<file path="src/rtl/fetch_stage.sv">
// Y86-64 fetch stage: predicted-PC register, length/status decode and the F/D pipeline register.
// Optional macro FETCH_PREDICT_TAKEN_EN predicts conditional jumps taken (default: not-taken).
module fetch_stage #(
    parameter int unsigned         DATA_WID  = 64,
    parameter int unsigned         MEM_BYTES = 2048,
    parameter logic [DATA_WID-1:0] RESET_PC  = {DATA_WID{1'b0}}
) (
    input  logic                clk,
    input  logic                rst,
    output logic [DATA_WID-1:0] PC,
    input  logic [3:0]          icode,
    input  logic [3:0]          ifun,
    input  logic [3:0]          rA,
    input  logic [3:0]          rB,
    input  logic [DATA_WID-1:0] valC,
    input  logic                redirect_valid,
    input  logic [DATA_WID-1:0] redirect_pc,
    input  logic                F_stall,
    input  logic                D_stall,
    input  logic                D_bubble,
    output logic [3:0]          D_icode,
    output logic [3:0]          D_ifun,
    output logic [3:0]          D_rA,
    output logic [3:0]          D_rB,
    output logic [DATA_WID-1:0] D_valC,
    output logic [DATA_WID-1:0] D_valP,
    output logic [2:0]          D_stat,
    output logic                halted
);

    localparam logic [3:0] I_HALT   = 4'h0;
    localparam logic [3:0] I_NOP    = 4'h1;
    localparam logic [3:0] I_RRMOVQ = 4'h2;
    localparam logic [3:0] I_IRMOVQ = 4'h3;
    localparam logic [3:0] I_RMMOVQ = 4'h4;
    localparam logic [3:0] I_MRMOVQ = 4'h5;
    localparam logic [3:0] I_OPQ    = 4'h6;
    localparam logic [3:0] I_JXX    = 4'h7;
    localparam logic [3:0] I_CALL   = 4'h8;
    localparam logic [3:0] I_RET    = 4'h9;
    localparam logic [3:0] I_PUSHQ  = 4'hA;
    localparam logic [3:0] I_POPQ   = 4'hB;
    localparam logic [3:0] REG_NONE = 4'hF;

    localparam logic [2:0] STAT_AOK = 3'd1;
    localparam logic [2:0] STAT_HLT = 3'd2;
    localparam logic [2:0] STAT_ADR = 3'd3;
    localparam logic [2:0] STAT_INS = 3'd4;

    localparam logic [DATA_WID:0] MEM_LIMIT = (DATA_WID+1)'(MEM_BYTES);

    function automatic logic fields_valid(input logic [3:0] ic, input logic [3:0] fn);
        case (ic)
            I_RRMOVQ, I_JXX: fields_valid = (fn <= 4'd6);
            I_OPQ:           fields_valid = (fn <= 4'd3);
            I_HALT, I_NOP, I_IRMOVQ, I_RMMOVQ, I_MRMOVQ,
            I_CALL, I_RET, I_PUSHQ, I_POPQ:
                             fields_valid = (fn == 4'd0);
            default:         fields_valid = 1'b0;
        endcase
    endfunction

    logic [DATA_WID-1:0] pred_pc_r;
    logic                halted_r;
    logic [DATA_WID-1:0] pc_s;
    logic                need_regids_s;
    logic                need_valc_s;
    logic [3:0]          len_s;
    logic [DATA_WID-1:0] len_ext_s;
    logic [DATA_WID-1:0] valp_s;
    logic [DATA_WID:0]   end_addr_s;
    logic [2:0]          stat_s;
    logic [DATA_WID-1:0] next_pc_s;
    logic                hold_fetch_s;
    logic                load_s;

    assign pc_s         = redirect_valid ? redirect_pc : pred_pc_r;
    assign PC           = pc_s;
    assign halted       = halted_r;
    assign hold_fetch_s = halted_r && !redirect_valid;
    assign load_s       = !rst && !D_stall && !D_bubble && !hold_fetch_s;

    // Decode which optional instruction fields are present.
    always_comb begin
        need_regids_s = 1'b0;
        need_valc_s   = 1'b0;
        case (icode)
            I_RRMOVQ, I_OPQ, I_PUSHQ, I_POPQ: need_regids_s = 1'b1;
            I_IRMOVQ, I_RMMOVQ, I_MRMOVQ: begin
                need_regids_s = 1'b1;
                need_valc_s   = 1'b1;
            end
            I_JXX, I_CALL: need_valc_s = 1'b1;
            default: begin
                need_regids_s = 1'b0;
                need_valc_s   = 1'b0;
            end
        endcase
    end

    assign len_s      = 4'd1 + {3'b000, need_regids_s} + (need_valc_s ? 4'd8 : 4'd0);
    assign len_ext_s  = {{(DATA_WID-4){1'b0}}, len_s};
    assign valp_s     = pc_s + len_ext_s;
    // One extra bit so an instruction straddling the top of the address space still faults.
    assign end_addr_s = {1'b0, pc_s} + {1'b0, len_ext_s};

    // Fetch status, address fault taking priority over decode faults.
    always_comb begin
        stat_s = STAT_AOK;
        if (end_addr_s > MEM_LIMIT) begin
            stat_s = STAT_ADR;
        end else if (!fields_valid(icode, ifun)) begin
            stat_s = STAT_INS;
        end else if (icode == I_HALT) begin
            stat_s = STAT_HLT;
        end else begin
            stat_s = STAT_AOK;
        end
    end

    // Next-PC prediction.
    always_comb begin
        next_pc_s = valp_s;
        case (icode)
            I_CALL: next_pc_s = valC;
            I_JXX: begin
                if (ifun == 4'd0) begin
                    next_pc_s = valC;
                end else begin
`ifdef FETCH_PREDICT_TAKEN_EN
                    next_pc_s = valC;
`else
                    next_pc_s = valp_s;
`endif
                end
            end
            default: next_pc_s = valp_s;
        endcase
    end

    // Predicted-PC register; a faulting fetch parks on its own address.
    always_ff @(posedge clk) begin
        if (rst) begin
            pred_pc_r <= RESET_PC;
        end else if (F_stall || hold_fetch_s) begin
            pred_pc_r <= pred_pc_r;
        end else if (stat_s != STAT_AOK) begin
            pred_pc_r <= pc_s;
        end else begin
            pred_pc_r <= next_pc_s;
        end
    end

    // F/D pipeline register.
    always_ff @(posedge clk) begin
        if (rst || (!D_stall && (D_bubble || hold_fetch_s))) begin
            D_icode <= I_NOP;
            D_ifun  <= 4'd0;
            D_rA    <= REG_NONE;
            D_rB    <= REG_NONE;
            D_valC  <= {DATA_WID{1'b0}};
            D_valP  <= {DATA_WID{1'b0}};
            D_stat  <= STAT_AOK;
        end else if (D_stall) begin
            D_icode <= D_icode;
            D_ifun  <= D_ifun;
            D_rA    <= D_rA;
            D_rB    <= D_rB;
            D_valC  <= D_valC;
            D_valP  <= D_valP;
            D_stat  <= D_stat;
        end else begin
            D_icode <= icode;
            D_ifun  <= ifun;
            D_rA    <= need_regids_s ? rA : REG_NONE;
            D_rB    <= need_regids_s ? rB : REG_NONE;
            D_valC  <= valC;
            D_valP  <= valp_s;
            D_stat  <= stat_s;
        end
    end

    // Sticky halt; a redirect means the faulting instruction was on a squashed path.
    always_ff @(posedge clk) begin
        if (rst) begin
            halted_r <= 1'b0;
        end else if (load_s && (stat_s != STAT_AOK)) begin
            halted_r <= 1'b1;
        end else if (redirect_valid) begin
            halted_r <= 1'b0;
        end else begin
            halted_r <= halted_r;
        end
    end

endmodule

</file>
<file path="config.mk">
export PLATFORM = ihp-sg13g2
export DESIGN_NAME = fetch_stage
export DESIGN_NICKNAME = d
export VERILOG_FILES = /design/src/rtl/fetch_stage.sv
export SDC_FILE = /design/constraint.sdc
export NUM_CORES = 1
export LEC_CHECK = 0
export BUFFER_PORTS_ARGS = -buffer_cell sg13g2_buf_2
export CORE_ASPECT_RATIO = 0.75
export CORE_UTILIZATION = 50
export CTS_CLUSTER_SIZE = 8
export DETAILED_ROUTE_END_ITERATION = 8
export PLACE_DENSITY = 0.78
export SKIP_LAST_GASP = 1
export SYNTH_ARGS = -nofsm -noshare
export SYNTH_HDL_FRONTEND = slang
export SYNTH_SLANG_ARGS = --single-unit
</file>
<file path="constraint.sdc">
create_clock -name clk -period 2.5 [get_ports clk]
set_input_delay 0.5 -clock clk [delete_from_list [all_inputs] [get_ports clk]]
set_output_delay 0.5 -clock clk [all_outputs]
set_load 0.005 [all_outputs]
</file>
==> impl_results.md, run 1 <==
- Flops & latches, synth: 212
- Hold WS: 0.293 ns
- Simple-gate portion of the synthesized area: 0.269
- Main synth FF type: dfrbpq_1
- MaxCap Viol Count: 0
- Setup TNS: -11.69 ns
- Gate power share: 0.140
- Least-Margin Pin Slew: 0.467 ns
- P_leak: 1130 nW
- Max Clk Rate: 366 MHz
- Worst Path Max Fanout: 8
- TritonCTS buffer count: 32
- Tap cell count: 0
- Slowest Stage Delay on Critical Path: 0.25 ns
- CP Class: in -> reg
- Reg power frac: 0.544
- Area grow syn2layout: 37.8%
- Status: complete, but fails checks
- Total track usage: 0.142
- Worst setup EP type: register
- Mux cell area share after synthesis: 0.0549
- DP HPWL: 62,200 um
- Post-synthesis compound-gate area fraction: 0.152
- Final worst-path cycle share: 1.09
- Sw Share: 0.205
- RD Place Congestion: 0.572
- Antenna violations before repair: 0
- Slew Limit Headroom: 0.814
- Clock share of power: 0.316
- Clk buf depth: 3
- Initial DRC count: 1,157
- Final global-route overflow total: 0
- I/O pins: 362
- Die ar.: 66,600 sq um
- Die height: 228 um
- WL final: 75,600 um
- Routed via count: 15,300
- Post-synthesis sequential area ratio: 0.419
- Die width: 292 um
- Via-per-instance ratio: 5.87
- Clk_skew: 0.0123 ns
- Post-DP Area: 31,600 sq um
- Fin. max-slew vios: 0
- # setup viols final: 68
- Fin. Hold Viols: 0
- First-pass GRT wire length: 110,000 um
- Maximum vdd ir drop: 7.54 mV
- Synth unique cells: 40
- P_sw: 1.83 mW
- Number of global-route vias before repair: 15,100
- Synth Instances: 1,697
- CTS tree: done
- Port Buffers: 361
- Avg Cell Area, Syn: 14.6 sq um
- # nets final: 2,752
- XOR/XNOR share of the synthesized area: 0.0328
- Initial core utilization: 0.511
- Largest net degree at the start of global routing: 9
- Final min period: 2.74 ns
- RSZ-0062 raised after global routing: true
- Post-Syn Area: 24,800 sq um
- R2R Path Start: pred_pc_r[31]
- Htree depth: 2
- Clock transition at the registers of the reported paths: 0.03 ns
- Placed cells: 2,538
- Required @ worst endpoint: 2.67 ns
- CORE AREA: 48,500 sq um
- Initial DRT Pass Iterations: 5
- Pins over their fanout limit: 0
- Setup crit start: redirect_valid
- Crit path max-delay cell type: or4_1
- Hold_sp: pred_pc_r[5]
- Finished Layout Cells: 2,602
- CTS Root Cell: buf_8
- Sink Count: 212
- Final setup margin: -0.236 ns
- Clock Latency Late Sink: 0.31 ns
- Fin area: 34,200 sq um
- Pwr Total: 8.92 mW
- Hold Path Class: reg -> reg
- Routed length per placed instance: 29.0 um
- Synth warn: 1
- Antenna diodes: 0
- Cell-internal power: 7.09 mW
- PwrDens: 261 nW/um^2
- Post-route ant nets: 0
- Largest family of logic cells by synthesized area: simple AND/OR/NAND/NOR gates
- Worst Path Arrival: 2.91 ns
- Critical path, cell by cell: buf_16, buf_16, buf_16, nand4_1, o21ai_1, buf_1, nand3_1, or4_1, buf_8, nor4_2, mux2_1, nor4_2, and4_1, and3_2, buf_2, buf_16, buf_16, nand2_1, a21oi_1
- CP most frequent cell: buf_16
- Share of layout cells above drive strength 1: 0.220
- Failing checks: setup timing
- DRC viols: 0
- CP startpoint kind: input port
- # rows: 50
-- synthesized netlist by cell type (21+ instances only) --
| cell | number | area (sq um) |
|---|---|---|
| nor2_1 | 245 | 1780 |
| dfrbpq_1 | 212 | 10400 |
| a21oi_1 | 202 | 1830 |
| nand2_1 | 167 | 1210 |
| o21ai_1 | 147 | 1330 |
| buf_1 | 115 | 835 |
| nor2b_1 | 101 | 916 |
| mux2_1 | 74 | 1340 |
| and2_1 | 50 | 454 |
| nor3_1 | 44 | 399 |
| xnor2_1 | 44 | 639 |
| nand3_1 | 30 | 272 |
| inv_1 | 27 | 147 |
| buf_2 | 24 | 218 |
| nand4_1 | 21 | 229 |
-- logic make-up after synthesis --
group                  Yosys count
multiplexers                    75
other                            1
flip-flops                     212
AO/OA/AOI/OAI                  395
AND/OR/NAND/NOR                766
buffers and inverters          192
XOR/XNOR                        56
-- sequential cells by signal, indices dropped and copies added, names as in the netlist --
| signal | cells |
|---|---|
| D_icode | 4 |
| D_stat | 3 |
| D_valC | 64 |
| D_ifun | 4 |
| D_rB | 4 |
| D_valP | 64 |
| D_rA | 4 |
| halted | 1 |
| pred_pc_r | 64 |
-- path summary, 6_finish.rpt --
check             slack (ns)  cells after the start       endpoint
hold reg to reg         0.29                      2   pred_pc_r[5]
setup / recovery       -0.24                     19  pred_pc_r[49]
hold / removal          0.29                      2   pred_pc_r[5]
setup reg to reg       -0.07                     16  pred_pc_r[49]
-- layout by cell type, fill, tap and decap left out, drive strengths merged, types with 24 or more instances in the layout --
master  Yosys  routed
nand2     168     168
nor3       48      48
dfrbpq    212     212
and2       50      50
inv        28      29
xnor2      44      44
nor4       24      24
mux2       75      75
nand3      30      30
a21oi     209     209
o21ai     147     147
tiehi       1     212
buf       164     857
nand2b     25      25
nor2b     104     104
nor2      246     246
-- critical path, delay by kind of cell --
family	cells	cell delay (ns)
AOI/OAI and AO/OA	2	0.21
and+or+nand+nor	8	1.30
muxes	1	0.23
buffers and inverters	8	0.66
-- per-layer routing --
| metal | share of wire | track usage | up-vias | wire (um) |
|---|---|---|---|---|
| Metal1 | - | - | 7497 | - |
| Metal3 | 0.45 | 0.232 | 619 | 33800 |
| Metal2 | 0.50 | 0.342 | 7149 | 37400 |
| Metal5 | 0.0018 | 0 | - | 138 |
| Metal4 | 0.055 | 0.00747 | 14 | 4170 |
-- power by group through the flow --
stage / Clock, mW / Sequential, mW / Combinational (mW)
after floorplan: 0 / 4.87 / 0.633
after global placement: 0 / 4.88 / 1.14
after detailed placement: 0 / 4.89 / 1.17
after CTS: 2.81 / 4.86 / 1.21
after global routing: 2.95 / 4.87 / 1.35
final: 2.82 / 4.86 / 1.25
-- cell type report --
cell class	instances	area (sq um)
tie cells	212	1540
inverters	28	156
clock inverters	1	10.9
flip-flops and latches	212	10400
multi-input cells	1292	12900
fillers	2360	14300
repair buffers	824	7770
clock buffers	33	1390
-- per-stage QoR --
step | util | setup slack (ns)
floorplan | - | -0.0752
global placement | 0.651 | -0.587
detailed placement | 0.652 | -0.776
CTS | 0.696 | -0.152
global route | 0.705 | -0.346
finish | 0.705 | -0.236
-- timing repair --
item                                    CTS  global route
hold buffers                              0             0
setup buffers                            20            14
resized for setup                        78            52
endpoints found under the setup margin   69            69
pin swaps                                44            30
gates cloned                              0             0
(Power assumes the default switching activity.)
==> run 2, diff against run 1 <==
CORE_MARGIN = 35   (was default)
==> run 2 against run 1 <==
Against the previous run: the run still ends with setup timing unresolved; clock power is essentially flat; combinational power barely moved; worst setup slack better by 0.096 ns; register-to-register slack improved by 0.11 ns; via count up 0.71%; cell area up 0.46%; core utilization up 0.32 points; global-route usage fell by 2.4 points; non-clock buffer count rose by 18; critical path depth is 2 lower.
==> impl_results.md, run 2 (synthesized netlist as in run 1, its figures left out) <==
- Worst setup EP type: register
- Post-DP Area: 31,800 sq um (+0.42%)
- Least-Margin Pin Slew: 0.657 ns (+0.190 ns)
- WL final: 82,400 um (+9.1%)
- Antenna diodes: 0 (unchanged)
- TritonCTS buffer count: 32 (unchanged)
- Worst hold path cell count: 2 (unchanged)
- Regs by FF count: D_valC (64), D_valP (64), pred_pc_r (64)
- Worst Path Max Fanout: 8 (unchanged)
- Failing checks: setup timing
- Final setup margin: -0.140 ns (+0.0958 ns)
- DRC viols: 0 (unchanged)
- Worst R2R End: halted
- Clock transition at the registers of the reported paths: 0.03 ns (about the same)
- I/O pins: 362 (unchanged)
- Fin area: 34,400 sq um (+0.46%)
- Antenna violations before repair: 0 (unchanged)
- Max Clk Rate: 379 MHz (+3.6%)
- MaxCap Viol Count: 0 (unchanged)
- RD Place Congestion: 0.593 (+3.7%)
- Most frequent cells in the layout: buf_1 (406), buf_2 (389), nor2_1 (242), dfrbpq_1 (212), tiehi (212)
- First-pass GRT wire length: 117,000 um (+5.9%)
- Fill cells: 2,332 (-1.2%)
- DP HPWL: 68,500 um (+10%)
- Initial core utilization: 0.511 (unchanged)
- Initial DRT Pass Iterations: 5 (unchanged)
- Flop-to-flop setup slack: 0.04 ns (+0.11 ns)
- Clock Latency Late Sink: 0.31 ns (about the same)
- Slew Limit Headroom: 0.738 (-0.0759)
- Commonest non-fill, non-tap cell in the layout: buf_1
- Pins over their fanout limit: 0 (unchanged)
- Final global-route overflow total: 0 (unchanged)
- Post-route ant nets: 0 (unchanged)
- Finished Layout Cells: 2,620 (+0.69%)
- Final min period: 2.64 ns (-0.0958 ns)
- Share of layout cells above drive strength 1: 0.227 (+0.00765)
- Routed length per placed instance: 31.4 um (+8.3%)
- Hold WS: 0.291 ns (-0.00248 ns)
- Fin. Hold Viols: 0 (unchanged)
- Status: complete, but fails checks
- CORE AREA: 48,500 sq um (unchanged)
- R2R Path Start: pred_pc_r[14]
- Die ar.: 86,000 sq um (+29%)
- # nets final: 2,770 (+0.65%)
- RSZ-0062 raised after global routing: true
- Fin. max-slew vios: 0 (unchanged)
- CTS tree: done
- Hold Path Class: reg -> reg
- Routed via count: 15,400 (+0.71%)
- Area grow syn2layout: 38.4%
- Worst Path Arrival: 2.83 ns (-0.08 ns)
- PwrDens: 260 nW/um^2 (-0.44%)
- Placed cells: 2,550 (+0.47%)
- # setup viols final: 68 (unchanged)
- Initial DRC count: 1,078 (-6.8%)
- CP startpoint kind: input port
- P_leak: 1120 nW (-0.90%)
- Place WS: -0.473 ns (+0.304 ns)
- R2R cell count: 14 (-2)
- Final worst-path cycle share: 1.06 (-0.0383)
- Port Buffers: 361 (unchanged)
- Required @ worst endpoint: 2.69 ns (+0.02 ns)
- Tap cell count: 0 (unchanged)
- Clk_skew: 0.0147 ns (+0.00238 ns)
- Htree depth: 2 (unchanged)
- Maximum vdd ir drop: 6.43 mV (-15%)
- Die width: 327 um (+12%)
- Hold_sp: pred_pc_r[5]
- Total track usage: 0.119 (-0.0238)
- Clk buf depth: 3 (unchanged)
- Largest net degree at the start of global routing: 9 (unchanged)
- Worst hold endpoint: pred_pc_r[5]
- CTS Root Cell: buf_8
- CP Class: in -> reg
- # rows: 50 (unchanged)
- Sink Count: 212 (unchanged)
- Number of global-route vias before repair: 15,200 (+0.58%)
- Die height: 263 um (+15%)
- Via-per-instance ratio: 5.87 (about the same)
## run 2: cell types whose count changed in the layout (fill, tap and decap cells not counted), sizes merged
cell / delta
buf: +18
## run 2: cell type report
class	instances	area, sq um	share of cell area
multi-input combinational	1292	13000	0.380
sequential	212	10400	0.302
timing repair buffer	842	7830	0.228
tie	212	1540	0.0448
clock buffer	33	1390	0.0404
inverter	28	154	0.00449
clock inverter	1	10.9	0.000317
## run 2: timing repair
action | in CTS | in global routing
gates resized for setup | 69 | 54
setup buffers | 24 | 21
endpoints found under the setup margin | 65 | 70
hold buffers | 0 | 0
hold endpoints to repair | 0 | 0
pin swaps | 46 | 31
## run 2: how the worst max path moves through the flow
stage,slack [ns],from,depth (start not counted),to
final,-0.14,redirect_valid,17,halted
after global routing,-0.28,redirect_valid,19,pred_pc_r[9]
after CTS,-0.07,redirect_valid,17,pred_pc_r[3]
after detailed placement,-0.47,redirect_valid,17,pred_pc_r[4]
after global placement,-0.39,redirect_valid,17,pred_pc_r[8]
after floorplan,-0.08,redirect_valid,17,pred_pc_r[9]
## run 2: power breakdown
group / internal, mW / switching (mW) / total, mW
clock network: 1.77 / 1.02 / 2.79
logic: 0.550 / 0.727 / 1.28
registers: 4.79 / 0.0714 / 4.86
## run 2: critical path, stage by stage
cell and delay [ns]:
buf_16 0.06, buf_16 0.08, buf_16 0.07, nand3b_1 0.09, and2_1 0.09, or3_1 0.22
buf_2 0.13, or4_1 0.23, nor4_1 0.20, xor2_1 0.22, nor4_2 0.19, and4_1 0.18
and3_2 0.19, buf_8 0.13, buf_16 0.09, or3_1 0.09, a21oi_2 0.06
## run 2: per-stage QoR
stage                     TNS (ns)  utilization  power, mW
final                        -5.90        0.708       8.92
after detailed placement    -29.55        0.655       6.09
after CTS                    -2.80        0.698       8.89
after global routing        -14.33        0.708       9.17
after global placement      -24.05        0.654       6.05
after floorplan              -2.85            -       5.51
## run 2: routing by layer
layer	vias up	wire length [um]	global-route usage
Metal1	7543	-	-
Metal2	7099	41100	0.286
Metal3	726	36800	0.194
Metal4	19	4280	0.00328
Metal5	-	146	0
==> run 3, diff against run 2 <==
CORE_UTILIZATION = 35   (was 50)
PLACE_DENSITY = 0.68   (was 0.78)
TNS_END_PERCENT = 30   (was default)
==> run 3 against run 2 <==
Against the previous run: maximum frequency decreased by 4.2%; core utilization fell by 21 points; worst hold slack got worse by 0.0017 ns; worst setup slack worse by 0.12 ns; die area increased by 32%; first-iteration DRC count is 1.1% higher; wire length up 2.8%; critical endpoint is now pred_pc_r[63]; the run still ends with setup timing unresolved; flip-flop and latch count stayed put; sequential share of layout area fell by 0.21 points.
==> impl_results.md, run 3 (synthesized netlist as in run 1, its figures left out) <==
- Status: complete, but fails checks
- Failing checks: setup timing
- Most frequent cells in the layout: buf_1 (437), buf_2 (399), nor2_1 (240), dfrbpq_1 (212), tiehi (212)
- Tap cell count: 0 (unchanged)
- Via-per-instance ratio: 5.77 (-1.8%)
- Die width: 377 um (+15%)
- P_sw: 1.86 mW (+2.2%)
- Commonest non-fill, non-tap cell in the layout: buf_1
- Largest net degree at the start of global routing: 9 (unchanged)
- RSZ-0062 raised after global routing: true
- Hold_buf cts: 0 (unchanged)
- Area grow syn2layout: 39.4%
- DP HPWL: 71,400 um (+4.3%)
- Final setup margin: -0.255 ns (-0.116 ns)
- Clock Latency Late Sink: 0.26 ns (-0.05 ns)
- CTS tree: done
- Post-route ant nets: 0 (unchanged)
- Htree depth: 2 (unchanged)
- Final min period: 2.76 ns (+0.116 ns)
- Fin. Hold Viols: 0 (unchanged)
- Maximum vdd ir drop: 9.33 mV (+45%)
- Routed length on Metal2: 48,700 um (+19%)
- Slew Limit Headroom: 0.840 (+0.102)
- Regs by FF count: D_valC (64), D_valP (64), pred_pc_r (64)
- PwrDens: 264 nW/um^2 (+1.6%)
- CORE AREA: 69,700 sq um (+44%)
- Fin. max-slew vios: 0 (unchanged)
- WL final: 84,700 um (+2.8%)
- Pins over their fanout limit: 0 (unchanged)
- I/O pins: 362 (unchanged)
- Antenna violations before repair: 0 (unchanged)
- Post-route core utilization: 0.496 (-0.211)
- Final worst-path cycle share: 1.10 (+0.0462)
- Required @ worst endpoint: 2.63 ns (-0.06 ns)
- Reg power frac: 0.532 (-0.012)
- Total track usage: 0.0930 (-0.0255)
- Initial DRT Pass Iterations: 4 (-1)
- CTS Root Cell: buf_16
- # rows: 60 (+20%)
- Antenna diodes: 0 (unchanged)
- Sink Count: 212 (unchanged)
- Share of layout cells above drive strength 1: 0.210 (-0.0173)
- Clock share of power: 0.329 (+0.016)
- Initial DRC count: 1,090 (+1.1%)
- MaxCap Viol Count: 0 (unchanged)
- Clk_skew: 0.00715 ns (-0.00754 ns)
- TritonCTS buffer count: 32 (unchanged)
- Max Clk Rate: 363 MHz (-4.2%)
- Setup TNS: -13.95 ns (-8.04 ns)
- First-pass GRT wire length: 120,000 um (+2.8%)
- Worst setup EP type: register
- Routed wl Metal3: 32,200 um (-12%)
- Die ar.: 113,000 sq um (+32%)
- # nets final: 2,819 (+1.8%)
- Hold Path Class: reg -> reg
- Gate power share: 0.139 (-0.004)
- Routed via count: 15,400 (+0.078%)
- Clock transition at the registers of the reported paths: 0.03 ns (about the same)
- Worst Path Max Fanout: 8 (unchanged)
- Clk buf depth: 3 (unchanged)
- Die height: 301 um (+14%)
- Least-Margin Pin Slew: 0.402 ns (-0.256 ns)
- Sw Share: 0.204 (-0.000209)
- Initial core utilization: 0.356 (-0.155)
- Routed length per placed instance: 31.7 um (+0.95%)
- DRC viols: 0 (unchanged)
- Cell-internal power: 7.27 mW (+2.3%)
- Fill cells: 4,188 (+80%)
- Number of global-route vias before repair: 15,000 (-1.0%)
- CP startpoint kind: input port
- Worst Path Arrival: 2.89 ns (+0.06 ns)
- Final global-route overflow total: 0 (unchanged)
- Max layer used: Metal5
- P_leak: 2380 nW (+110%)
- # setup viols final: 68 (unchanged)
- Port Buffers: 361 (unchanged)
- CP Class: in -> reg
- RD Place Congestion: 0.545 (-8.2%)
- DR WL Metal4: 3740 um (-12%)
## run 3: stage by stage
stage / area [sq um] / total power, mW / setup slack (ns) / hold slack [ns] / instances
3_5_place_dp: 32000 / 6.11 / -0.789 / 0.278 / 2573
4_1_cts: 34400 / 9.14 / -0.142 / 0.285 / 2657
3_3_place_gp: 32000 / 6.08 / -0.727 / 0.286 / 2573
2_1_floorplan: 26400 / 5.51 / -0.0752 / 0.260 / 1908
6_report: 34600 / 9.13 / -0.255 / 0.289 / 2669
5_1_grt: 34600 / 9.41 / -0.342 / 0.313 / 2669
## run 3: cell type report
cell class	instances	area (sq um)	share of cell area
Sequential cell	212	10400	0.300
Tie cell	212	1540	0.0445
Multi-Input combinational cell	1292	12800	0.370
Timing Repair Buffer	891	8200	0.237
Clock buffer	33	1500	0.0433
Inverter	28	156	0.00451
Clock inverter	1	10.9	0.000315
## run 3: layer usage
metal,vias to the layer above,GRT usage
Metal3,563,0.129
Metal4,2,0.00229
Metal2,7191,0.254
Metal1,7643,-
Metal5,-,0
## run 3: worst paths after layout
kind                       start             to  slack (ns)  cells past startpoint
setup / recovery  redirect_valid  pred_pc_r[63]       -0.26                     20
hold / removal      pred_pc_r[5]   pred_pc_r[5]        0.29                      2
setup reg to reg   pred_pc_r[16]  pred_pc_r[32]           0                     24
hold reg to reg     pred_pc_r[5]   pred_pc_r[5]        0.29                      2
## run 3: power groups by stage
stage / clock network [mW] / logic (mW) / registers, mW
after global routing: 3.14 / 1.40 / 4.87
after global placement: 0 / 1.20 / 4.88
after CTS: 3.02 / 1.26 / 4.85
after detailed placement: 0 / 1.22 / 4.89
after floorplan: 0 / 0.633 / 4.87
final: 3.01 / 1.27 / 4.86
## run 3: critical path: stages
cell and delay [ns]:
buf_16 0.06, buf_16 0.08, buf_8 0.07, nand2b_1 0.08, o21ai_1 0.19, nand3_1 0.14
or4_1 0.28, buf_8 0.11, buf_8 0.07, nor4_2 0.14, buf_1 0.12, mux2_1 0.11
nand4_1 0.17, nor4_2 0.15, and3_1 0.17, buf_8 0.12, buf_16 0.10, buf_16 0.07
nand2_1 0.06, a21oi_2 0.07
## run 3: what timing repair did
| action | 4_1_cts | 5_1_grt |
|---|---|---|
| setup buffers | 50 | 29 |
| endpoints found under the setup margin | 68 | 71 |
| pin swaps | 36 | 32 |
| resized for setup | 55 | 26 |
